--- src/rtl/multicycle_ctrl_pkg.sv ---
`default_nettype none
// ============================================================================
// Module      : multicycle_ctrl_pkg
// Description : Shared definitions for the multicycle control FSM. Holds the
//               RV32 major opcodes, the funct7/funct12 codes the controller
//               decodes, the memory-operation encodings and the state enum.
// Revision    : 1.0 - initial release
// ============================================================================
package multicycle_ctrl_pkg;

  // RV32 major opcodes (inst[6:0])
  localparam logic [6:0] c_opc_lui    = 7'b0110111;
  localparam logic [6:0] c_opc_auipc  = 7'b0010111;
  localparam logic [6:0] c_opc_jal    = 7'b1101111;
  localparam logic [6:0] c_opc_jalr   = 7'b1100111;
  localparam logic [6:0] c_opc_branch = 7'b1100011;
  localparam logic [6:0] c_opc_load   = 7'b0000011;
  localparam logic [6:0] c_opc_store  = 7'b0100011;
  localparam logic [6:0] c_opc_op_imm = 7'b0010011;
  localparam logic [6:0] c_opc_op     = 7'b0110011;
  localparam logic [6:0] c_opc_fence  = 7'b0001111;
  localparam logic [6:0] c_opc_system = 7'b1110011;

  // funct7 selecting the M extension within OP
  localparam logic [6:0] c_f7_muldiv = 7'b0000001;

  // SYSTEM funct12 codes (inst[31:20])
  localparam logic [11:0] c_f12_mret = 12'h302;
  localparam logic [11:0] c_f12_wfi  = 12'h105;

  // mem_op encodings
  localparam logic [1:0] c_mem_inst_read  = 2'd0;
  localparam logic [1:0] c_mem_data_read  = 2'd1;
  localparam logic [1:0] c_mem_data_write = 2'd2;

  typedef enum logic [2:0] {
    FETCH   = 3'd0,
    DECODE  = 3'd1,
    EXECUTE = 3'd2,
    MEMORY  = 3'd3,
    WB      = 3'd4,
    MULDIV  = 3'd5,
    WFI     = 3'd6
  } state_e;

  // States in which the controller waits on mem_done and the timer runs.
  function automatic logic is_mem_wait(input state_e s);
    return (s == DECODE) || (s == MEMORY);
  endfunction

endpackage
`default_nettype wire

--- src/rtl/multicycle_ctrl_wait_timer.sv ---
`default_nettype none
// ============================================================================
// Module      : wait_timer
// Description : Memory-wait cycle counter. Cleared on entry to a wait state,
//               counts each cycle the wait is still pending, and flags the
//               last permitted wait cycle.
// Ports       : clk, rst_n       - clock, async active-low reset
//               clear            - zero the count (wins over enable)
//               enable           - count this cycle
//               expired          - count has reached MEM_TIMEOUT-1
//                                  (never set when MEM_TIMEOUT == 0)
// Revision    : 1.0 - initial release
// ============================================================================
module wait_timer #(
  parameter int MEM_TIMEOUT = 0
) (
  input  logic clk,
  input  logic rst_n,
  input  logic clear,
  input  logic enable,
  output logic expired
);

  localparam int c_cnt_w = (MEM_TIMEOUT > 0) ? $clog2(MEM_TIMEOUT + 1) : 1;

  logic [c_cnt_w-1:0] cnt_q, cnt_d;

  always_comb begin
    cnt_d = cnt_q;
    if (clear) begin
      cnt_d = '0;
    end else if (enable) begin
      cnt_d = cnt_q + c_cnt_w'(1);
    end
  end

  always_ff @(posedge clk or negedge rst_n) begin
    if (!rst_n) begin
      cnt_q <= '0;
    end else begin
      cnt_q <= cnt_d;
    end
  end

  if (MEM_TIMEOUT > 0) begin : g_timeout
    localparam logic [c_cnt_w-1:0] c_last = c_cnt_w'(MEM_TIMEOUT - 1);
    // The controller leaves the wait state in the expiry cycle, so the
    // counter never needs to saturate.
    assign expired = (cnt_q == c_last);
  end else begin : g_no_timeout
    logic unused_cnt;
    assign unused_cnt = ^cnt_q;
    assign expired    = 1'b0;
  end

endmodule
`default_nettype wire

--- src/rtl/multicycle_ctrl.sv ---
`default_nettype none
// ============================================================================
// Module      : multicycle_ctrl
// Description : Control FSM for a multicycle RV32 core. Sequences fetch,
//               decode, execute, memory, write-back, mul/div wait and WFI
//               sleep, and raises trap entry on interrupts, exceptions and
//               memory-wait timeouts. All outputs are decoded combinationally
//               from the current state and the inputs.
// Ports       : clk, rst_n                         - clock, async active-low reset
//               inst[31:0]                         - current instruction
//               interrupt_pending/exception_pending- trap requests
//               mem_done, muldiv_done              - completion handshakes
//               trap_start, trap_finish            - trap entry / MRET
//               pc_write, reg_write, csr_write     - architectural writes
//               mem_request, mem_op[1:0]           - memory transaction
//               muldiv_start                       - mul/div start pulse
//               bus_error                          - memory wait timed out
//               instret                            - instruction retired
//               wfi_sleep                          - in WFI state
// Revision    : 1.0 - initial release
// ============================================================================
module multicycle_ctrl
  import multicycle_ctrl_pkg::*;
#(
  parameter int HAS_MULDIV  = 1,
  parameter int MEM_TIMEOUT = 0
) (
  input  logic        clk,
  input  logic        rst_n,
  input  logic [31:0] inst,
  input  logic        interrupt_pending,
  input  logic        exception_pending,
  input  logic        mem_done,
  input  logic        muldiv_done,
  output logic        trap_start,
  output logic        trap_finish,
  output logic        pc_write,
  output logic        reg_write,
  output logic        csr_write,
  output logic        mem_request,
  output logic [1:0]  mem_op,
  output logic        muldiv_start,
  output logic        bus_error,
  output logic        instret,
  output logic        wfi_sleep
);

  state_e state_q, state_d;

  logic [6:0]  opcode;
  logic [2:0]  funct3;
  logic [6:0]  funct7;
  logic [11:0] funct12;
  logic        is_muldiv_op;
  logic        in_mem_wait;
  logic        timer_clear;
  logic        timer_enable;
  logic        timer_expired;
  logic        timed_out;
  logic        unused_inst;

  assign opcode       = inst[6:0];
  assign funct3       = inst[14:12];
  assign funct7       = inst[31:25];
  assign funct12      = inst[31:20];
  assign unused_inst  = ^{inst[19:15], inst[11:7]};
  assign is_muldiv_op = (HAS_MULDIV != 0) && (funct7 == c_f7_muldiv);

  // The timer restarts whenever a wait state is entered from elsewhere and
  // counts only cycles in which the transaction is still outstanding.
  assign in_mem_wait  = is_mem_wait(state_q);
  assign timer_clear  = is_mem_wait(state_d) && (state_d != state_q);
  assign timer_enable = in_mem_wait && !mem_done;
  // mem_done in the expiry cycle completes normally.
  assign timed_out    = in_mem_wait && timer_expired && !mem_done;

  wait_timer #(
    .MEM_TIMEOUT (MEM_TIMEOUT)
  ) u_wait_timer (
    .clk     (clk),
    .rst_n   (rst_n),
    .clear   (timer_clear),
    .enable  (timer_enable),
    .expired (timer_expired)
  );

  always_comb begin
    state_d      = state_q;
    trap_start   = 1'b0;
    trap_finish  = 1'b0;
    pc_write     = 1'b0;
    reg_write    = 1'b0;
    csr_write    = 1'b0;
    mem_request  = 1'b0;
    mem_op       = c_mem_inst_read;
    muldiv_start = 1'b0;
    bus_error    = 1'b0;
    wfi_sleep    = 1'b0;
    instret      = 1'b0;

    case (state_q)
      FETCH: begin
        // Interrupts are only taken here (and to leave WFI); anything raised
        // in another state simply waits until the next fetch.
        if (interrupt_pending) begin
          pc_write   = 1'b1;
          trap_start = 1'b1;
        end else begin
          mem_request = 1'b1;
          state_d     = DECODE;
        end
      end

      DECODE: begin
        if (mem_done) begin
          if (exception_pending) begin
            pc_write   = 1'b1;
            trap_start = 1'b1;
            state_d    = FETCH;
          end else begin
            state_d = EXECUTE;
          end
        end else if (timed_out) begin
          bus_error  = 1'b1;
          pc_write   = 1'b1;
          trap_start = 1'b1;
          state_d    = FETCH;
        end
      end

      EXECUTE: begin
        state_d = FETCH;
        case (opcode)
          c_opc_lui, c_opc_auipc, c_opc_op_imm, c_opc_jal, c_opc_jalr: begin
            pc_write  = 1'b1;
            reg_write = 1'b1;
          end
          c_opc_op: begin
            if (is_muldiv_op) begin
              muldiv_start = 1'b1;
              state_d      = MULDIV;
            end else begin
              pc_write  = 1'b1;
              reg_write = 1'b1;
            end
          end
          c_opc_branch, c_opc_fence: begin
            pc_write = 1'b1;
          end
          c_opc_load: begin
            mem_request = 1'b1;
            mem_op      = c_mem_data_read;
            state_d     = MEMORY;
          end
          c_opc_store: begin
            mem_request = 1'b1;
            mem_op      = c_mem_data_write;
            state_d     = MEMORY;
          end
          c_opc_system: begin
            pc_write = 1'b1;
            if (funct3 != 3'd0) begin
              reg_write = 1'b1;
              csr_write = 1'b1;
            end else if (funct12 == c_f12_mret) begin
              trap_finish = 1'b1;
            end else if (funct12 == c_f12_wfi) begin
              state_d = WFI;
            end
          end
          // Unrecognised opcodes advance the PC without side effects.
          default: begin
            pc_write = 1'b1;
          end
        endcase
      end

      MEMORY: begin
        // inst is held for the whole instruction, so the opcode still tells
        // a load from a store here.
        mem_op = (opcode == c_opc_store) ? c_mem_data_write : c_mem_data_read;
        if (mem_done) begin
          if (opcode == c_opc_store) begin
            pc_write = 1'b1;
            state_d  = FETCH;
          end else begin
            state_d = WB;
          end
        end else if (timed_out) begin
          bus_error  = 1'b1;
          pc_write   = 1'b1;
          trap_start = 1'b1;
          state_d    = FETCH;
        end
      end

      WB: begin
        pc_write  = 1'b1;
        reg_write = 1'b1;
        state_d   = FETCH;
      end

      MULDIV: begin
        if (muldiv_done) begin
          pc_write  = 1'b1;
          reg_write = 1'b1;
          state_d   = FETCH;
        end
      end

      WFI: begin
        wfi_sleep = 1'b1;
        if (interrupt_pending) begin
          state_d = FETCH;
        end
      end

      default: begin
        state_d = FETCH;
      end
    endcase

    // Every PC update that is not a trap entry retires an instruction.
    instret = pc_write && !trap_start;
  end

  always_ff @(posedge clk or negedge rst_n) begin
    if (!rst_n) begin
      state_q <= FETCH;
    end else begin
      state_q <= state_d;
    end
  end

endmodule
`default_nettype wire

--- config.mk ---
export PLATFORM = ihp-sg13g2
export DESIGN_NAME = multicycle_ctrl
export DESIGN_NICKNAME = d
export VERILOG_FILES = /design/src/rtl/multicycle_ctrl_pkg.sv /design/src/rtl/multicycle_ctrl_wait_timer.sv /design/src/rtl/multicycle_ctrl.sv
export SDC_FILE = /design/constraint.sdc
export NUM_CORES = 1
export LEC_CHECK = 0
export BUFFER_PORTS_ARGS = -buffer_cell sg13g2_buf_1
export CORE_AREA = 20 20 83 86
export CTS_CLUSTER_DIAMETER = 30
export CTS_CLUSTER_SIZE = 7
export DETAILED_ROUTE_END_ITERATION = 7
export DIE_AREA = 0 0 103 106
export PLACE_DENSITY = 0.62
export SYNTH_ARGS = -nofsm -noshare
export SYNTH_HDL_FRONTEND = slang
export SYNTH_SLANG_ARGS = --single-unit
export TNS_END_PERCENT = 30
--- constraint.sdc ---
create_clock -name clk -period 1 [get_ports clk]
set_clock_uncertainty 0.05 [all_clocks]
set_input_delay 0.05 -clock clk [delete_from_list [all_inputs] [get_ports clk]]
set_output_delay 0.05 -clock clk [all_outputs]
set_load 0.005 [all_outputs]
==> results of run 1 <==
==> where the power goes <==
group          switching, mW  internal (mW)  total, mW
Combinational          0.344          0.347      0.691
Sequential            0.0436          0.252      0.296
Clock                 0.0397         0.0615      0.101
Total                  0.427          0.660       1.09
==> cell usage after synthesis <==
| master | instances | share of area |
|---|---|---|
| nor2b_1 | 1 | 0.0095 |
| o21ai_1 | 5 | 0.048 |
| a21oi_1 | 5 | 0.048 |
| nand2b_1 | 7 | 0.067 |
| a22oi_1 | 4 | 0.045 |
| or3_1 | 2 | 0.027 |
| a221oi_1 | 1 | 0.015 |
| buf_4 | 2 | 0.030 |
| tielo | 1 | 0.0076 |
| inv_1 | 9 | 0.051 |
| nor4_2 | 1 | 0.023 |
| nor2_1 | 10 | 0.076 |
| nor3_2 | 1 | 0.017 |
| and4_1 | 4 | 0.061 |
| inv_2 | 1 | 0.0076 |
| or2_1 | 2 | 0.019 |
| inv_4 | 1 | 0.011 |
| nand2_2 | 1 | 0.011 |
| nand4_1 | 2 | 0.023 |
| or4_1 | 2 | 0.030 |
| nand2_1 | 3 | 0.023 |
| nor4_1 | 2 | 0.023 |
| nand3b_1 | 1 | 0.013 |
| buf_1 | 1 | 0.0076 |
| nand3_1 | 4 | 0.038 |
| dfrbpq_1 | 3 | 0.15 |
| and2_1 | 2 | 0.019 |
| nor3_1 | 10 | 0.095 |
==> cell type report <==
class / instances / area [um^2] / share of cell area
clock buffer: 3 / 27.2 / 0.0183
multi-input combinational: 70 / 728 / 0.489
tie: 1 / 7.26 / 0.00488
inverter: 11 / 67.1 / 0.0451
timing repair buffer: 63 / 501 / 0.337
sequential: 3 / 152 / 0.102
clock inverter: 1 / 5.44 / 0.00366
==> layer usage <==
layer	part of all wire	up-vias	track usage
Metal1	-	441	-
Metal2	0.54	343	0.110
Metal3	0.44	8	0.0599
Metal4	0.012	0	0
Metal5	0	-	0
==> through the flow <==
| stage | cells | area, um^2 | TNS [ps] | hold slack, ps | power, mW |
|---|---|---|---|---|---|
| after global placement | 138 | 1320 | -58.0 | 211 | 0.857 |
| after global routing | 152 | 1490 | -629 | 71.1 | 1.17 |
| after detailed placement | 138 | 1320 | -96.3 | 218 | 0.877 |
| final | 152 | 1490 | -34.8 | 73.8 | 1.09 |
| after CTS | 149 | 1440 | -52.2 | 74.9 | 1.08 |
| after floorplan | 88 | 954 | 0 | 97.0 | 0.636 |
==> what timing repair did <==
action	in CTS	in global routing
pin swaps	7	6
endpoints found under the setup margin	9	12
cloned	0	0
gates resized for setup	10	5
hold buffers	0	0
setup buffers	7	3
==> kinds of logic after synthesis <==
group	Yosys count	share of synthesized area
simple gates	55	0.574
compound gates	15	0.156
buf+inv	14	0.108
flops	3	0.154
other cells	1	0.00761
==> critical path, stage by stage <==
cell,delay [ps]
buf_1,50
or4_1,220
buf_2,90
nor3_2,80
nand3_1,100
a22oi_1,130
nand3_1,110
buf_1,90
==> final timing paths <==
check,from,end,depth (start not counted)
max,inst[27],pc_write,8
min reg2reg,state_q[0],state_q[0],2
min,rst_n,state_q[0],1
max reg2reg,state_q[0],state_q[2],6
max in group asynchronous,rst_n,state_q[2],1
min in group clk,muldiv_done,state_q[0],4
==> impl_metrics.csv, run 1 <==
group,metric,value,unit
status,outcome,"complete, but fails checks",
status,violations,"negative setup slack",
place,dp_hpwl,2.78,mm
cells_and_area,top_register,"state_q",
place,dpl_worst_slack,-42.7,ps
timing,worst_pin_slew,218,ps
timing,setup_viol,2,
floorplan,taps,0,
worst_setup_path,arrival,920,ps
logic_synthesis,netlist_area,954,um^2
timing,slew_viol_final,0,
cells_and_area,final_util,0.394,
cells_and_area,layout.nets,191,
floorplan,die_w,103,um
clocking,cts_buffers,3,
global_routing,gr-usage-all-layers,0.0406,
floorplan,start_util,0.253,
clocking,cts.clk_slew.worst_paths,30,ps
floorplan,die_h,106,um
worst_setup_path,worst_setup_path_end_kind,"output port",
cells_and_area,reg_top3,"state_q: 3 flops",
place,io_buffers,38,
timing,grt_setup_unrepaired,"yes",
routing,dr.pass1.iters,4,
cells_and_area,most-common-layout-cells,"buf_1 (55), inv_1 (10), nor3_1 (10), nor2_1 (9), buf_2 (9)",
logic_synthesis,syn_inst,88,
job,drv_cap,0,
pwr,p_leak,147,nW
timing,finalCriticalPeriod,1020,ps
clocking,cts_tree,"built",
cells_and_area,fill_cells,257,
routing,ant_nets,0,
worst_setup_path,cp.required,900,ps
timing,relSlewSlack,0.913,
timing,finalHoldViolCount,0,
routing,drtIter0Drc,31,
logic_synthesis,yosysSeqAreaShare,0.154,
worst_setup_path,path_class,"in2out",
routing,drt-total-wl,3.26,mm
clocking,clockRootBuffer,"buf_2",
pwr,worst_ir_drop_vdd,4.90,mV
clocking,cts.htree.levels,1,
floorplan,dieArea,10900,um^2
cells_and_area,area_delta_synth_final,55.9,%
routing,viasPerCell,5.21,
worst_setup_path,worstPathMaxFanout,3,
worst_setup_path,cp-start-kind,"input pin",
timing,setup_ws,-17.4,ps
routing,wire_per_inst,21.4,um
global_routing,grt_pass1_wl,4.82,mm
clocking,cts.path.max_buffers,2,
routing,wl_metal4,39,um
global_routing,grt_pass1_vias,803,
logic_synthesis,synth_warnings,1,
cells_and_area,largest_reg_flops,3,
min_path,hp-class,"in2async",
cells_and_area,layout-drive-gt1-share,0.151,
floorplan,coreArea,3770,um^2
pwr,power_density,731,nW/um^2
worst_setup_path,rrSetupSlack,20,ps
place,globalplace.congestion,0.622,
global_routing,antenna_found_initial,0,
logic_synthesis,synth_seq_cells,3,
floorplan,placementRows,16,
global_routing,grt_max_degree,9,
cells_and_area,final_common_cell,"buf_1",
clocking,numClockSinks,3,
routing,drc,0,
timing,min_period_over_period,1.02,
timing,fmax,983,MHz
global_routing,overflow,0,
routing,metal2_length,1.77,mm
logic_synthesis,mappedNetlistNets,126,
floorplan,io_pins,50,
cells_and_area,antenna_cells,0,
logic_synthesis,synth.distinct_cells,28,
timing,fanout_violations,0,
routing,num_vias,792,
clocking,insertion_delay,140,ps
logic_synthesis,avgSynthCellArea,10.8,um^2
routing,dr_wl_metal3,1.45,mm
Power figures use the tool's default switching activity.
==> run 2, diff against run 1 <==
- ABC_AREA: not set -> 1
- BUFFER_PORTS_ARGS: -buffer_cell sg13g2_buf_1 -> -buffer_cell sg13g2_buf_4
- PLACE_DENSITY: 0.62 -> 0.65
==> run 2 against run 1 <==
Clock power barely moved. Critical path type is now reg2out. Critical endpoint is now trap_finish. Final area rose by 23%. First-iteration DRC count rose by 19%. Non-clock buffer count fell by 8. The flow still finishes with violations (negative setup slack). Largest power group unchanged. Clock-buffer cell count did not move. Wire length rose by 0.64%. Register-to-register slack got worse by 60 ps.
==> impl_metrics.csv, run 2 <==
group,metric,value,unit
status,outcome,"complete, but fails checks",
status,violations,"negative setup slack",
timing,setup_viol,11,
floorplan,taps,0,
clocking,cts_tree,"built",
clocking,cts.path.max_buffers,2,
global_routing,grt_pass1_vias,875,
logic_synthesis,yosysMostFrequentCell,"nand2_1",
job,drv_cap,0,
floorplan,placementRows,16,
pwr,p_sw,0.482,mW
place,dpl.cell_count,154,
global_routing,grt_pass1_wl,5.23,mm
clocking,clockRootBuffer,"buf_2",
worst_setup_path,crit_path_max_incr_delay,210,ps
cells_and_area,layout-drive-gt1-share,0.447,
clocking,cts.htree.levels,1,
pwr,p_int,0.792,mW
worst_setup_path,arrival,1010,ps
timing,slew_viol_final,0,
min_path,hp-class,"in2async",
clocking,cts.clk_slew.worst_paths,40,ps
pwr,power_density,695,nW/um^2
routing,drt-total-wl,3.28,mm
cells_and_area,reg_top3,"state_q: 3 flops",
logic_synthesis,synth_area_leaders,"nand2_1 (16%), dfrbpq_1 (14%), nor2_1 (12%)",
global_routing,grt_max_degree,7,
cells_and_area,largest_reg_flops,3,
logic_synthesis,ys_top_cells_by_count,"nand2_1 (23), nor2_1 (18), inv_1 (13), nand3_1 (9), nor2_2 (9)",
cells_and_area,area_delta_synth_final,72.8,%
logic_synthesis,syn_inst,112,
cells_and_area,top_register,"state_q",
logic_synthesis,avgSynthCellArea,9.48,um^2
pwr,worst_ir_drop_vdd,9.12,mV
floorplan,die_h,106,um
timing,grt_setup_unrepaired,"yes",
routing,drtIter0Drc,37,
worst_setup_path,path_buf_inv,3,
timing,setup_ws,-109,ps
timing,final.setup.tns,-560,ps
clocking,insertion_delay,140,ps
floorplan,dieArea,10900,um^2
worst_setup_path,cpMaxStageDelayCell,"dfrbpq_2",
timing,relSlewSlack,0.931,
logic_synthesis,synth_seq_cells,3,
worst_setup_path,path_cells,"inv_4 -> nor3_2 -> nand3_1 -> buf_1 -> nor4_2 -> buf_4",
place,globalplace.congestion,0.561,
logic_synthesis,synth.distinct_cells,22,
routing,wl_metal4,68,um
timing,min_period_over_period,1.11,
worst_setup_path,cp-start-kind,"flop",
logic_synthesis,yosysTopAreaCell,"nand2_1",
place,io_buffers,38,
logic_synthesis,mappedNetlistNets,150,
floorplan,coreArea,3770,um^2
clocking,cts_buffers,3,
routing,wire_per_inst,19.3,um
worst_setup_path,worstPathMaxFanout,5,
pwr,power.share.sequential,0.242,
global_routing,antenna_found_initial,0,
pwr,pwr-share-comb,0.677,
routing,drc,0,
routing,num_vias,840,
worst_setup_path,r2r-end,"state_q[1]",
routing,top_layer_used,"Metal4",
cells_and_area,layout.nets,209,
worst_setup_path,path_class,"reg2out",
routing,dr_wl_metal3,1.40,mm
pwr,switching_share,0.378,
logic_synthesis,synth_warnings,1,
timing,finalHoldViolCount,0,
routing,metal2_length,1.81,mm
place,dpl_worst_slack,-8.50,ps
worst_setup_path,rrSetupSlack,-40,ps
pwr,p_leak,132,nW
timing,fanout_violations,0,
cells_and_area,most-common-layout-cells,"buf_4 (37), nand2_1 (20), nor2_1 (17), buf_1 (14), inv_1 (11)",
worst_setup_path,worst_setup_path_end_kind,"output port",
timing,worst_pin_slew,173,ps
cells_and_area,final_util,0.486,
clocking,numClockSinks,3,
logic_synthesis,yosysSeqAreaShare,0.138,
cells_and_area,layout.cells.non_filler,170,
worst_setup_path,crit_family,"simple AND/OR/NAND/NOR gates",
pwr,power.total,1.28,mW
worst_setup_path,r2r-start,"state_q[1]",
cells_and_area,antenna_cells,0,
worst_setup_path,cp.required,900,ps
cells_and_area,final_common_cell,"buf_4",
floorplan,start_util,0.281,
floorplan,io_pins,50,
logic_synthesis,synthFlopType,"dfrbpq_1",
routing,ant_nets,0,
place,dp_hpwl,2.78,mm
pwr,pwr-share-clk,0.081,
logic_synthesis,synth_top_area_share,0.157,
floorplan,die_w,103,um
timing,finalCriticalPeriod,1110,ps
worst_setup_path,reg2reg_depth,10,
timing,fmax,902,MHz
cells_and_area,fill_cells,247,
routing,dr.pass1.iters,4,
routing,viasPerCell,4.94,
global_routing,gr-usage-all-layers,0.0430,
global_routing,overflow,0,
logic_synthesis,netlist_area,1060,um^2
## run 2: cell families (layout without fill, tap and decap cells)
| logic type | count (synthesis) | in the layout | synth area share |
|---|---|---|---|
| AOI/OAI and AO/OA | 8 | 8 | 0.0684 |
| and+or+nand+nor | 82 | 82 | 0.682 |
| DFF | 3 | 3 | 0.138 |
| other | 1 | 1 | 0.00684 |
| buffers and inverters | 18 | 76 | 0.104 |
## run 2: final cells by class
class / count / area (um^2) / area share
Clock buffer: 3 / 27.2 / 0.0148
Clock inverter: 1 / 5.44 / 0.00297
Inverter: 17 / 109 / 0.0593
Multi-Input combinational cell: 90 / 829 / 0.452
Sequential cell: 3 / 152 / 0.0831
Tie cell: 1 / 7.26 / 0.00396
Timing Repair Buffer: 55 / 704 / 0.384
## run 2: worst max-delay path by stage
stage               start           to  slack [ps]  cells past startpoint
6_report       state_q[1]  trap_finish        -110                      6
5_1_grt        state_q[1]  trap_finish        -170                      6
4_1_cts        state_q[1]    mem_op[0]         -60                      6
3_5_place_dp   state_q[2]   state_q[1]          -9                      7
3_3_place_gp   state_q[1]   state_q[1]          20                      8
2_1_floorplan  state_q[1]   state_q[1]         110                      6
## run 2: per-layer routing
| metal | vias up | GRT usage |
|---|---|---|
| Metal1 | 468 | - |
| Metal2 | 356 | 0.119 |
| Metal3 | 16 | 0.0616 |
| Metal4 | 0 | 0 |
| Metal5 | - | 0 |
## run 2: worst register-to-register path, stage by stage (launching register included)
cell and delay, ps:
dfrbpq_2 210, inv_4 40, nor3_2 150, buf_1 110, buf_1 70, nand2_1 40
nor2_1 60, nand2_1 70, nand2_2 40, nor2b_1 50, nor2_2 40
## run 2: power groups by stage
| stage | logic (mW) | clock network (mW) | registers (mW) |
|---|---|---|---|
| global route | 0.955 | 0.116 | 0.314 |
| detailed placement | 0.712 | 0 | 0.298 |
| floorplan | 0.374 | 0 | 0.301 |
| finish | 0.863 | 0.103 | 0.309 |
| global placement | 0.700 | 0 | 0.295 |
| CTS | 0.785 | 0.103 | 0.304 |
## run 2: what timing repair did
action,in CTS,in global routing
gates resized for setup,8,7
hold buffers,0,0
setup buffers,7,5
pin swaps,4,13
setup endpoints to repair,11,13
## run 2: per-stage QoR
| stage | hold WS (ps) | area, um^2 |
|---|---|---|
| after floorplan | 97.0 | 1060 |
| after global routing | 33.3 | 1830 |
| after CTS | 41.9 | 1760 |
| after global placement | 182 | 1640 |
| after detailed placement | 182 | 1640 |
| final | 40.3 | 1830 |
